===== src/rtl/rc5_sched_pkg.sv =====
// Shared types and helpers for the RC5 engine scheduler: FSM states, mode encoding
// and the tag-width calculation.
package rc5_sched_pkg;

    typedef enum logic [1:0] {
        IDLE = 2'd0,
        WAIT = 2'd1,
        RESP = 2'd2
    } sched_state_t;

    localparam logic MODE_ENC = 1'b0;
    localparam logic MODE_DEC = 1'b1;

    // Bits needed to index n items, never less than one.
    function automatic int calc_id_w(input int n);
        calc_id_w = (n > 1) ? $clog2(n) : 1;
    endfunction

endpackage


===== src/rtl/rc5_engine_sched_rr_arbiter.sv =====
// Round-robin arbiter: grants the first asserted request at or above ptr, wrapping
// around, and reports the winner both one-hot and encoded.
module rr_arbiter
    import rc5_sched_pkg::*;
#(
    parameter int NUM_REQ = 2,
    parameter int ID_W    = calc_id_w(NUM_REQ)
) (
    input  logic [NUM_REQ-1:0] req,
    input  logic [ID_W-1:0]    ptr,
    input  logic               enable,
    output logic [NUM_REQ-1:0] grant,
    output logic [ID_W-1:0]    idx
);

    int              cand_s;
    logic [ID_W-1:0] cidx_s;
    logic            hit_s;
    logic            found_s;

    // Walk the requesters starting at ptr; the first hit wins.
    always_comb begin
        grant   = '0;
        idx     = '0;
        cand_s  = 0;
        cidx_s  = '0;
        hit_s   = 1'b0;
        found_s = 1'b0;
        for (int i = 0; i < NUM_REQ; i++) begin
            cand_s  = int'(ptr) + i;
            cand_s  = (cand_s >= NUM_REQ) ? (cand_s - NUM_REQ) : cand_s;
            cidx_s  = ID_W'(cand_s);
            hit_s   = enable & ~found_s & req[cidx_s];
            grant[cidx_s] = grant[cidx_s] | hit_s;
            idx     = hit_s ? cidx_s : idx;
            found_s = found_s | hit_s;
        end
    end

endmodule


===== src/rtl/rc5_engine_sched.sv =====
// Shares one RC5 encrypt core and one RC5 decrypt core among NUM_REQ requesters:
// round-robin grant, hold the core input for LATENCY cycles, return a tagged result.
module rc5_engine_sched
    import rc5_sched_pkg::*;
#(
    parameter int NUM_REQ = 2,
    parameter int DATA_W  = 64,
    parameter int LATENCY = 61,
    parameter int ID_W    = calc_id_w(NUM_REQ)
) (
    input  logic                      clk,
    input  logic                      rst,
    input  logic [NUM_REQ-1:0]        req_valid,
    output logic [NUM_REQ-1:0]        req_ready,
    input  logic [NUM_REQ*DATA_W-1:0] req_data,
    input  logic [NUM_REQ-1:0]        req_mode,
    output logic [DATA_W-1:0]         eng_din,
    input  logic [DATA_W-1:0]         eng_dout_enc,
    input  logic [DATA_W-1:0]         eng_dout_dec,
    output logic                      rsp_valid,
    input  logic                      rsp_ready,
    output logic [DATA_W-1:0]         rsp_data,
    output logic [ID_W-1:0]           rsp_id,
    output logic                      rsp_mode,
    output logic                      busy
);

    localparam int CNT_W = calc_id_w(LATENCY);

    sched_state_t       state_r;
    logic [ID_W-1:0]    ptr_r;
    logic [CNT_W-1:0]   cnt_r;
    logic               mode_r;
    logic [ID_W-1:0]    id_r;

    logic               arb_en_s;
    logic [NUM_REQ-1:0] grant_s;
    logic [ID_W-1:0]    gidx_s;
    logic [DATA_W-1:0]  sel_data_s;
    logic               sel_mode_s;
    logic [ID_W-1:0]    ptr_next_s;

    // Grants only while idle and never during reset.
    assign arb_en_s  = (state_r == IDLE) & ~rst;
    assign req_ready = grant_s;
    assign busy      = (state_r != IDLE);

    rr_arbiter #(
        .NUM_REQ (NUM_REQ),
        .ID_W    (ID_W)
    ) u_arb (
        .req    (req_valid),
        .ptr    (ptr_r),
        .enable (arb_en_s),
        .grant  (grant_s),
        .idx    (gidx_s)
    );

    // Mux out the winner's block and mode, plus the pointer that follows it.
    always_comb begin
        sel_data_s = '0;
        sel_mode_s = MODE_ENC;
        for (int i = 0; i < NUM_REQ; i++) begin
            sel_data_s = (gidx_s == ID_W'(i)) ? req_data[i*DATA_W +: DATA_W] : sel_data_s;
            sel_mode_s = (gidx_s == ID_W'(i)) ? req_mode[i] : sel_mode_s;
        end
        if (gidx_s == ID_W'(NUM_REQ - 1)) begin
            ptr_next_s = '0;
        end else begin
            ptr_next_s = gidx_s + ID_W'(1);
        end
    end

    // Scheduler FSM: grant, hold the core input for LATENCY cycles, present the result.
    always_ff @(posedge clk or posedge rst) begin
        if (rst) begin
            state_r   <= IDLE;
            ptr_r     <= '0;
            cnt_r     <= '0;
            mode_r    <= MODE_ENC;
            id_r      <= '0;
            eng_din   <= '0;
            rsp_valid <= 1'b0;
            rsp_data  <= '0;
            rsp_id    <= '0;
            rsp_mode  <= MODE_ENC;
        end else begin
            case (state_r)
                IDLE: begin
                    if (|grant_s) begin
                        eng_din <= sel_data_s;
                        mode_r  <= sel_mode_s;
                        id_r    <= gidx_s;
                        cnt_r   <= CNT_W'(LATENCY - 1);
                        ptr_r   <= ptr_next_s;
                        state_r <= WAIT;
                    end
                end
                WAIT: begin
                    if (cnt_r != '0) begin
                        cnt_r <= cnt_r - CNT_W'(1);
                    end else begin
                        rsp_data  <= (mode_r == MODE_DEC) ? eng_dout_dec : eng_dout_enc;
                        rsp_id    <= id_r;
                        rsp_mode  <= mode_r;
                        rsp_valid <= 1'b1;
                        state_r   <= RESP;
                    end
                end
                RESP: begin
                    if (rsp_ready) begin
                        rsp_valid <= 1'b0;
                        state_r   <= IDLE;
                    end
                end
                default: begin
                    rsp_valid <= 1'b0;
                    state_r   <= IDLE;
                end
            endcase
        end
    end

endmodule


===== config.mk =====
export PLATFORM = asap7
export DESIGN_NAME = rc5_engine_sched
export DESIGN_NICKNAME = d
export VERILOG_FILES = /design/src/rtl/rc5_sched_pkg.sv /design/src/rtl/rc5_engine_sched_rr_arbiter.sv /design/src/rtl/rc5_engine_sched.sv
export SDC_FILE = /design/constraint.sdc
export NUM_CORES = 1
export LEC_CHECK = 0
export BUFFER_PORTS_ARGS = -buffer_cell BUFx3_ASAP7_75t_R
export CAP_MARGIN = 0
export CORE_MARGIN = 1.2
export CORE_UTILIZATION = 43
export CORNER = WC
export CTS_CLUSTER_DIAMETER = 10
export CTS_CLUSTER_SIZE = 30
export DETAILED_ROUTE_END_ITERATION = 10
export PLACE_DENSITY = 0.77
export SYNTH_ARGS = -nofsm -noshare
export SYNTH_HDL_FRONTEND = slang
export SYNTH_SLANG_ARGS = --single-unit

===== constraint.sdc =====
# times in ps, capacitances in fF
create_clock -name clk -period 550 [get_ports clk]
set_clock_uncertainty 5 [all_clocks]
set_input_delay 0 -clock clk [delete_from_list [all_inputs] [get_ports clk]]
set_output_delay 0 -clock clk [all_outputs]
set_load 5 [all_outputs]

==> results of run 1 <==
## worst max-delay path, delay by kind of cell, from the launching register on
kind	cells	cell delay (ps)
AO/OA/AOI/OAI	2	159
buffers and inverters	3	118
flip-flops	1	119
AND/OR/NAND/NOR	2	94
## cell usage after synthesis
| cell | number | area share [%] |
|---|---|---|
| DFFASRHQNx1 | 142 | 48 |
| AND2x4 | 1 | 0.13 |
| OR5x1 | 1 | 0.10 |
| OR3x1 | 2 | 0.16 |
| BUFx2 | 37 | 2.4 |
| NOR2x1 | 66 | 5.2 |
| AO21x1 | 67 | 5.3 |
| AND3x1 | 2 | 0.16 |
| AND2x2 | 66 | 5.2 |
| OA21x2 | 69 | 6.3 |
| BUFx6f | 4 | 0.52 |
| XOR2x2 | 1 | 0.14 |
| AOI21x1 | 1 | 0.10 |
| BUFx4f | 1 | 0.10 |
| AOI22x1 | 3 | 0.39 |
| NAND2x2 | 1 | 0.13 |
| AND4x1 | 1 | 0.091 |
| XNOR2x2 | 2 | 0.29 |
| INVx1 | 141 | 5.5 |
| AO221x1 | 34 | 4.4 |
| OA22x2 | 31 | 4.1 |
| AO32x1 | 32 | 3.3 |
| TIEHIx1 | 1 | 0.039 |
| OA211x2 | 2 | 0.21 |
| OAI21x1 | 2 | 0.21 |
| INVx2 | 1 | 0.052 |
| BUFx3 | 19 | 1.5 |
| AND5x1 | 1 | 0.10 |
| NAND2x1 | 72 | 5.6 |
## stage by stage
step | hold WS, ps | instances | power, mW | area [sq um]
after floorplan | 5.99 | 944 | 1.06 | 118
after global placement | 4.02 | 1414 | 1.29 | 153
after detailed placement | 4.18 | 1414 | 1.30 | 153
after CTS | -93.3 | 1739 | 1.64 | 180
after global routing | -24.3 | 2088 | 1.87 | 205
final | -18.6 | 2088 | 1.82 | 205
## kinds of logic (layout without fill, tap and decap cells)
kind of cell / count (synthesis) / count (layout) / synth area share [%]
AOI/OAI and AO/OA: 241 / 241 / 24.3
and+or+nand+nor: 213 / 213 / 16.9
buffers and inverters: 203 / 1229 / 10.1
DFF: 142 / 142 / 48.2
xor gates and xnor gates: 3 / 3 / 0.431
other: 1 / 142 / 0.0392
## per-layer routing
layer  up-vias  part of all wire (%)
M3        1334                    50
M7           -                  0.11
M1        4803                     -
M5           2                   7.6
M6           2                     0
M4         302                    14
M2        6800                    28
## placed cells by master (no fill, tap or decap), types with 5 or more instances in the layout
master       synthesis  layout
INVx4                0       5
DFFASRHQNx1        142     142
NAND2x1             72      72
TIEHIx1              1     142
OA22x2              31      31
INVx1              141     139
AND2x2              66      66
BUFx3               19     400
NOR2x1              66      66
AO21x1              67      67
BUFx6f               4       7
BUFx2               37     647
AO32x1              32      32
BUFx10               0      18
AO221x1             34      34
OA21x2              69      69
## where the power goes
part	internal, mW	total, mW	switching [mW]
clock network	0.124	0.229	0.104
logic	0.593	1.12	0.524
registers	0.382	0.471	0.0889
## worst paths after layout
check                                  startpoint                        to  slack (ps)  cells after the start
setup / recovery           state_r[1]$_DFFE_PP0P_   eng_din[26]$_DFFE_PP0P_          11                      7
hold / removal                       req_data[52]   eng_din[52]$_DFFE_PP0P_         -19                      5
setup reg to reg           state_r[1]$_DFFE_PP0P_   eng_din[26]$_DFFE_PP0P_          11                      7
hold reg to reg             rsp_valid$_DFFE_PP0P_     rsp_valid$_DFFE_PP0P_          78                      1
max in group asynchronous                     rst  rsp_data[31]$_DFFE_PP0P_         248                      8
min in group asynchronous                     rst   eng_din[37]$_DFFE_PP0P_          11                      7
## sequential cells by signal (all words and copies together) (netlist names)
name	flops
ptr_r	1
rsp_id	1
state_r	2
mode_r	1
rsp_mode	1
cnt_r	6
rsp_valid	1
eng_din	64
id_r	1
rsp_data	64
## cell type report
class | instances | area share, %
clock buffer | 22 | 1.95
clock inverter | 10 | 0.661
inverter | 142 | 3.08
multi-input combinational | 457 | 22.7
sequential | 142 | 26.3
tap | 118 | 1.68
tie | 142 | 3.03
timing repair buffer | 1055 | 40.7
## timing repair
action / CTS / global route
hold buffers: 293 / 349
hold endpoints to repair: 175 / 110
gates resized for setup: 0 / 3
setup endpoints to repair: 0 / 2
==> results.toml, run 1 <==
[worst_setup_path]
cp-end-kind = "flip-flop"
crit_required_ps = 637
critPathArrivalTime_ps = 625
worstPathCellList = "AND2x4 -> OA211x2 -> BUFx6f -> NOR2x1 -> AO221x1 -> BUFx2 -> BUFx2"
critPathMaxFanout = 35
cp_slowest_cell = "OA211x2"
cp_common_cell = "BUFx2"
critPathKind = "reg2reg"
worst_setup_path_start_kind = "flip-flop"
cp_slowest_stage_delay_ps = 124

[timing]
grt_setup_unrepaired = "false"
setup_viol = 0
whs_ps = -18.6
timing.final.crit_share_pct = 97.9
fmax_mhz = 1860
final.setup.tns_ps = 0
setup_slack_ps = 11.4
finalCriticalPeriod_ps = 539
slew_viol_final = 0
max-slew-margin-rel_pct = 18.0
worst_slew_pin_slew_ps = 262
hold_violations = 17

[clock_tree]
max-clock-path-buffers = 2
cts_tree = "done"
worstSkewPairLatency_ps = 124
cts_buffers = 17
htreeDepth = 4
cts_setup_buffers = 0
cts.clk_slew.worst_paths_ps = 27
clockRootBuffer = "BUFx4"
cts.sinks = 142

[route]
viasPerCell = 6.34
wl_um = 4510
drtAntennaViolNets = 0
dr.pass1.iters = 4
drtIter0Drc = 417
dr_wl_m4_um = 629
dr_total_vias = 13200
m3_wirelength_um = 2280
post-route-drc-count = 0
wire_per_inst_um = 2.16
wl_m2_um = 1260

[grt]
track_usage_pct = 12.1
grt_pass1_vias = 10600
grt_pass1_wl_um = 5370
global_route.usage.m3_pct = 23.6
m4_usage_pct = 5.67
m2_usage_pct = 24.8
grt_max_degree = 72
overflow = 0
grt.busiest_layer = "M2"

[placement]
dp_hpwl_um = 2380
portBuffers = 396
pre_cts_ws_ps = 65.8
place_congestion = 0.567

[floorplan]
initial_core_util_pct = 43.7
design.core.area_sq_um = 255
ios = 397
die_w_um = 18.5
die_area_sq_um = 343
die_h_um = 18.5
placementRows = 59

[power_and_ir_drop]
max-vdd-ir-drop_uv = 4990
cellPowerDensity_nw_per_um2 = 8870
p_leak_nw = 2430

[synthesis]
synth_cell_types = 29
synth-seq-area-share_pct = 48.2
synth.cell_area_sq_um = 112
syn_inst = 803
synth_seq_cells = 142
yosys_warnings = 1
avgSynthCellArea_sq_um = 0.139

[outcome]
violations = "hold timing"
status = "finished, violations left"

[final_layout]
synthToLayoutAreaGrowth_pct = 83.7
nNetsFinal = 2220
multi_input_area_sq_um = 46.4
regArea_sq_um = 53.8
antennaDiodeCount = 0
drive_above_1_share_pct = 64.1
fill_cells = 954
final_core_util_pct = 80.2

[job]
maxCapViolCount = 0

[min_path]
hold_path.class = "in2reg"
Note: power is estimated with default switching activity, not from simulation.
==> run 2: changes to the inputs <==
--- a/config.mk
+++ b/config.mk
@@ -5,6 +5,7 @@
 export SDC_FILE = /design/constraint.sdc
 export NUM_CORES = 1
 export LEC_CHECK = 0
+export ABC_AREA = 1
 export BUFFER_PORTS_ARGS = -buffer_cell BUFx3_ASAP7_75t_R
 export CAP_MARGIN = 0
 export CORE_MARGIN = 1.2
@@ -13,7 +14,7 @@
 export CTS_CLUSTER_DIAMETER = 10
 export CTS_CLUSTER_SIZE = 30
 export DETAILED_ROUTE_END_ITERATION = 10
-export PLACE_DENSITY = 0.77
+export PLACE_DENSITY = 0.75
 export SYNTH_ARGS = -nofsm -noshare
 export SYNTH_HDL_FRONTEND = slang
 export SYNTH_SLANG_ARGS = --single-unit
==> results.toml, run 2 <==
[outcome]
status = "finished, violations left"
violations = "hold timing"

[floorplan]
die_w_um = 19.5
die_h_um = 19.5
initial_core_util_pct = 44.0
design.core.area_sq_um = 285
ios = 397
placementRows = 62
die_area_sq_um = 379

[route]
drtAntennaViolNets = 0
dr.pass1.iters = 4
wl_um = 4520
post-route-drc-count = 0
drtIter0Drc = 158
wire_per_inst_um = 1.99
viasPerCell = 6.14
dr_total_vias = 13900

[clock_tree]
cts_buffers = 17
cts_tree = "done"
worstSkewPairLatency_ps = 123
cts.sinks = 142
cts.clk_slew.worst_paths_ps = 26
cts_setup_buffers = 0
max-clock-path-buffers = 2
htreeDepth = 4
clockRootBuffer = "BUFx4"

[final_layout]
antennaDiodeCount = 0
nNetsFinal = 2392
synthToLayoutAreaGrowth_pct = 78.2
mostFrequentLayoutCells = "BUFx2, BUFx3, DFFASRHQNx1, TIEHIx1, INVx1"
final_common_cell = "BUFx2"
drive_above_1_share_pct = 58.8
instances_no_fill = 2266
fill_cells = 1124
reg.largest.list = "eng_din (64), rsp_data (64), cnt_r (6)"

[synthesis]
netlist.area_leader.share_pct = 43.0
synth-seq-area-share_pct = 43.0
synth_cell_types = 22
synthArstFlopShare_pct = 100
synth_ff_type = "DFFASRHQNx1"
avgSynthCellArea_sq_um = 0.137
synth.cell_area_sq_um = 125
syn_inst = 916
yosys_warnings = 1
netlist_top_cells_count = "DFFASRHQNx1, INVx1, NAND2x1"
synth_top_cell_by_area = "DFFASRHQNx1"
synth_seq_cells = 142
synth_area_leaders = "DFFASRHQNx1, NAND2x1, AOI21x1, OAI21x1, INVx1"

[power_and_ir_drop]
p_leak_nw = 2630
cellPowerDensity_nw_per_um2 = 7390
max-vdd-ir-drop_uv = 3590

[timing]
final.setup.tns_ps = 0
worst_slew_pin_slew_ps = 296
slew_viol_final = 0
grt_setup_unrepaired = "false"
timing.final.crit_share_pct = 96.5
finalCriticalPeriod_ps = 531
setup_slack_ps = 19.1
fmax_mhz = 1880
max-slew-margin-rel_pct = 7.44
whs_ps = -68.0
hold_violations = 44
setup_viol = 0

[min_path]
hold_depth = 4
hp-start = "req_data[49]"
hold_path.class = "in2reg"
hold_path_end = "eng_din[49]$_DFFE_PP0P_"

[worst_setup_path]
critPathArrivalTime_ps = 618
r2r_slack_ps = 19
ff2ff_path_depth = 9
crit_required_ps = 637
cp-end-kind = "flip-flop"
critPathMaxFanout = 57
rr_endpoint = "eng_din[34]$_DFFE_PP0P_"
timing.rr.start = "ptr_r$_DFFE_PP0P_"
critPathKind = "reg2reg"
worst_setup_path_start_kind = "flip-flop"

[placement]
portBuffers = 396
dp_hpwl_um = 2550
place_congestion = 0.572
pre_cts_ws_ps = 77.2
place_inst = 1538

[grt]
overflow = 0
grt_pass1_vias = 11300
grt_pass1_wl_um = 5800
grt_max_degree = 67
track_usage_pct = 11.7

[job]
maxCapViolCount = 0
## run 2: logic make-up (layout without fill, tap and decap cells)
logic type / Yosys count / in the layout / share of synthesized area (%)
compound gates: 219 / 219 / 21.1
simple gates: 349 / 349 / 26.4
other cells: 1 / 142 / 0.0349
buf+inv: 205 / 1290 / 9.45
flops: 142 / 142 / 43.0
## run 2: area by class of cell
| type | count | area, sq um | share of cell area [%] |
|---|---|---|---|
| multi-input combinational | 568 | 59.5 | 26.7 |
| tap | 124 | 3.62 | 1.62 |
| timing repair buffer | 1115 | 87.7 | 39.3 |
| clock buffer | 19 | 3.78 | 1.69 |
| inverter | 143 | 6.37 | 2.86 |
| sequential | 142 | 53.8 | 24.1 |
| tie | 142 | 6.21 | 2.78 |
| clock inverter | 13 | 2.07 | 0.928 |
## run 2: power by group
part           internal, mW  switching [mW]  total (mW)
clock                 0.125           0.112       0.238
sequential            0.380          0.0552       0.435
combinational         0.445           0.530       0.977
## run 2: timing repair
action                     4_1_cts  5_1_grt
hold endpoints to repair       190      128
setup endpoints to repair        0        0
hold buffers                   318      378
## run 2: worst max path at each step
stage,start,end,slack (ps),cells after the start
2_1_floorplan,rst,eng_din[10]$_DFFE_PP0P_,27,7
3_3_place_gp,cnt_r[0]$_DFFE_PP0P_,rsp_data[56]$_DFFE_PP0P_,89,7
3_5_place_dp,cnt_r[0]$_DFFE_PP0P_,rsp_data[57]$_DFFE_PP0P_,77,7
4_1_cts,state_r[1]$_DFFE_PP0P_,req_ready[0],38,4
5_1_grt,cnt_r[0]$_DFFE_PP0P_,rsp_data[35]$_DFFE_PP0P_,12,8
6_report,ptr_r$_DFFE_PP0P_,eng_din[34]$_DFFE_PP0P_,19,9
## run 2: critical path: stages (launching register included)
cell,delay [ps]
DFFASRHQNx1,112
INVx1,35
OAI21x1,27
NOR2x1,28
BUFx6f,80
AOI21x1,50
BUFx2,44
OAI21x1,18
BUFx2,30
BUFx2,25
## run 2: per-layer routing
| metal | up-vias | part of all wire (%) | global-route usage, % | routed length (um) |
|---|---|---|---|---|
| M1 | 5160 | - | - | - |
| M5 | 0 | 4.6 | 3.53 | 206 |
| M6 | 0 | 0 | 0 | 0 |
| M4 | 210 | 15 | 6.27 | 693 |
| M7 | - | 0 | 0 | 0 |
| M2 | 7275 | 31 | 25.4 | 1400 |
| M3 | 1271 | 49 | 22.5 | 2220 |
## run 2: stage by stage
step	utilization, %	instance area [sq um]	power (mW)
final	78.4	223	1.65
after global placement	58.5	166	1.18
after CTS	68.7	196	1.52
after floorplan	-	131	0.966
after global routing	78.4	223	1.70
after detailed placement	58.5	166	1.19
==> run 3: changes to the inputs <==
--- a/config.mk
+++ b/config.mk
@@ -17,4 +17,6 @@
 export PLACE_DENSITY = 0.75
 export SYNTH_ARGS = -nofsm -noshare
 export SYNTH_HDL_FRONTEND = slang
+export SYNTH_HIERARCHICAL = 1
+export SYNTH_MINIMUM_KEEP_SIZE = 0
 export SYNTH_SLANG_ARGS = --single-unit
==> results.toml, run 3 <==
[final_layout]
drive_above_1_share_pct = 56.3
reg.largest.list = "eng_din (64), rsp_data (64), cnt_r (6)"
nNetsFinal = 2489
synthToLayoutAreaGrowth_pct = 82.0
finalInstanceArea_sq_um = 224
final_common_cell = "BUFx2"
antennaDiodeCount = 0
instances_no_fill = 2363
final_core_util_pct = 79.6
mostFrequentLayoutCells = "BUFx2, BUFx3, INVx1"

[synthesis]
yosysMostFrequentCell = "INVx1"
syn_inst = 987
avgSynthCellArea_sq_um = 0.125
netlist.area_leader.share_pct = 43.6
synth_ff_type = "DFFASRHQNx1"
synth.cell_area_sq_um = 123
yosys_warnings = 33
synth_cell_types = 21
synthArstFlopShare_pct = 100
synth_area_leaders = "DFFASRHQNx1, AO21x1, OAI21x1, NOR2x1, INVx1"
netlist_top_cells_count = "INVx1, AO21x1, DFFASRHQNx1"
synth_seq_cells = 142
synth-seq-area-share_pct = 43.6
synth_top_cell_by_area = "DFFASRHQNx1"

[job]
maxCapViolCount = 0

[placement]
portBuffers = 396
place_congestion = 0.582
place_inst = 1602
place_area_sq_um = 165
dp_hpwl_um = 2510

[clock_tree]
htreeDepth = 4
max-clock-path-buffers = 2
clockRootBuffer = "BUFx4"
cts.sinks = 142
worstSkewPairLatency_ps = 125
cts_tree = "done"
cts.clk_slew.worst_paths_ps = 26
cts_buffers = 17

[grt]
grt_pass1_wl_um = 5690
overflow = 0
grt_pass1_vias = 11400
track_usage_pct = 11.9
grt_max_degree = 95

[route]
dr_total_vias = 14600
wl_um = 4850
drtAntennaViolNets = 0
viasPerCell = 6.18
dr.pass1.iters = 4
drtIter0Drc = 296
wire_per_inst_um = 2.05
post-route-drc-count = 0

[worst_setup_path]
cp-end-kind = "flip-flop"
crit_required_ps = 662
critPathKind = "reg2reg"
critPathArrivalTime_ps = 658
critPathMaxFanout = 59
worst_setup_path_start_kind = "flip-flop"

[power_and_ir_drop]
cellPowerDensity_nw_per_um2 = 7590
p_leak_nw = 2760
total_power_mw = 1.70
max-vdd-ir-drop_uv = 3350

[floorplan]
design.core.area_sq_um = 282
ios = 397
placementRows = 62
die_h_um = 19.3
die_area_sq_um = 374
initial_core_util_pct = 43.7
die_w_um = 19.3

[timing]
max-slew-margin-rel_pct = 17.3
slew_viol_final = 0
timing.final.crit_share_pct = 99.3
setup_viol = 0
worst_slew_pin_slew_ps = 265
whs_ps = -25.3
final.setup.tns_ps = 0
fmax_mhz = 1830
hold_violations = 26
finalCriticalPeriod_ps = 546

[outcome]
violations = "hold timing"
status = "finished, violations left"

[min_path]
hold_path.class = "in2reg"
-- run 3: changes by cell type in the layout (fill, tap and decap cells not counted), moves of 5 or more --
cell,before,now
AO21x1,4,196
NAND2x1,135,8
NOR2x1,36,138
AOI21x1,100,8
OR3x1,67,1
INVx1,141,203
OAI21x1,80,139
AOI22x1,35,0
NAND2x2,39,4
BUFx2,701,730
BUFx3,405,398
BUFx6f,3,9
NOR2x2,1,6
-- run 3: through the flow --
| step | setup slack [ps] | hold WS, ps |
|---|---|---|
| 2_1_floorplan | 12.7 | 8.83 |
| 3_3_place_gp | 38.4 | 34.9 |
| 3_5_place_dp | 26.0 | 36.3 |
| 4_1_cts | 1.64 | -79.2 |
| 5_1_grt | -7.39 | -27.5 |
| 6_report | 3.89 | -25.3 |
-- run 3: cells by family after synthesis --
| family | after synthesis | share of synthesized area, % |
|---|---|---|
| AO/OA/AOI/OAI | 345 | 28.0 |
| other | 1 | 0.0355 |
| buffers and inverters | 271 | 11.7 |
| AND/OR/NAND/NOR | 228 | 16.7 |
| flip-flops | 142 | 43.6 |
-- run 3: routing by layer --
metal	share of wire [%]	routed length, um	track usage [%]
M2	29	1400	25.2
M4	16	787	6.68
M6	0	0	0
M7	0	0	0
M3	50	2410	23.5
M5	5.3	256	3.01
-- run 3: power by group --
part	leakage, nW	switching (mW)	internal, mW
Combinational	2270	0.543	0.471
Clock	105	0.117	0.123
Sequential	378	0.0652	0.382
Total	2760	0.725	0.975
-- run 3: critical path, cell delays in order, from the launching register on --
cell and delay [ps]:
DFFASRHQNx1 120, NAND2x2 42, NOR2x1 31, NAND2x1 32, NOR2x2 41, BUFx10 60
AND2x2 53, AO21x1 36, BUFx2 31, AO21x1 31, BUFx2 29
-- run 3: final timing paths --
path	start	end	slack [ps]	cells past startpoint
min in group asynchronous	rst	cnt_r[3]$_DFFE_PP0P_	18	6
min reg2reg	id_r$_DFFE_PP0P_	rsp_id$_DFFE_PP0P_	73	1
max in group asynchronous	rst	rsp_data[5]$_DFFE_PP0P_	380	7
max reg2reg	state_r[1]$_DFFE_PP0P_	eng_din[52]$_DFFE_PP0P_	4	10
min	req_data[68]	eng_din[4]$_DFFE_PP0P_	-25	5
max	state_r[1]$_DFFE_PP0P_	eng_din[52]$_DFFE_PP0P_	4	10
-- run 3: final cells by class --
cell class | count | area [sq um]
multi-input combinational | 573 | 55.1
clock inverter | 14 | 2.74
clock buffer | 18 | 3.57
tie | 142 | 6.21
sequential | 142 | 53.8
timing repair buffer | 1143 | 90.2
fill | 1044 | 57.5
inverter | 207 | 9.21
tap | 124 | 3.62
-- run 3: repair_timing --
action / CTS / global route
pin swaps: 0 / 2
hold endpoints to repair: 226 / 222
setup buffers: 1 / 4
hold buffers: 329 / 395
endpoints found under the setup margin: 1 / 10
resized for setup: 3 / 7
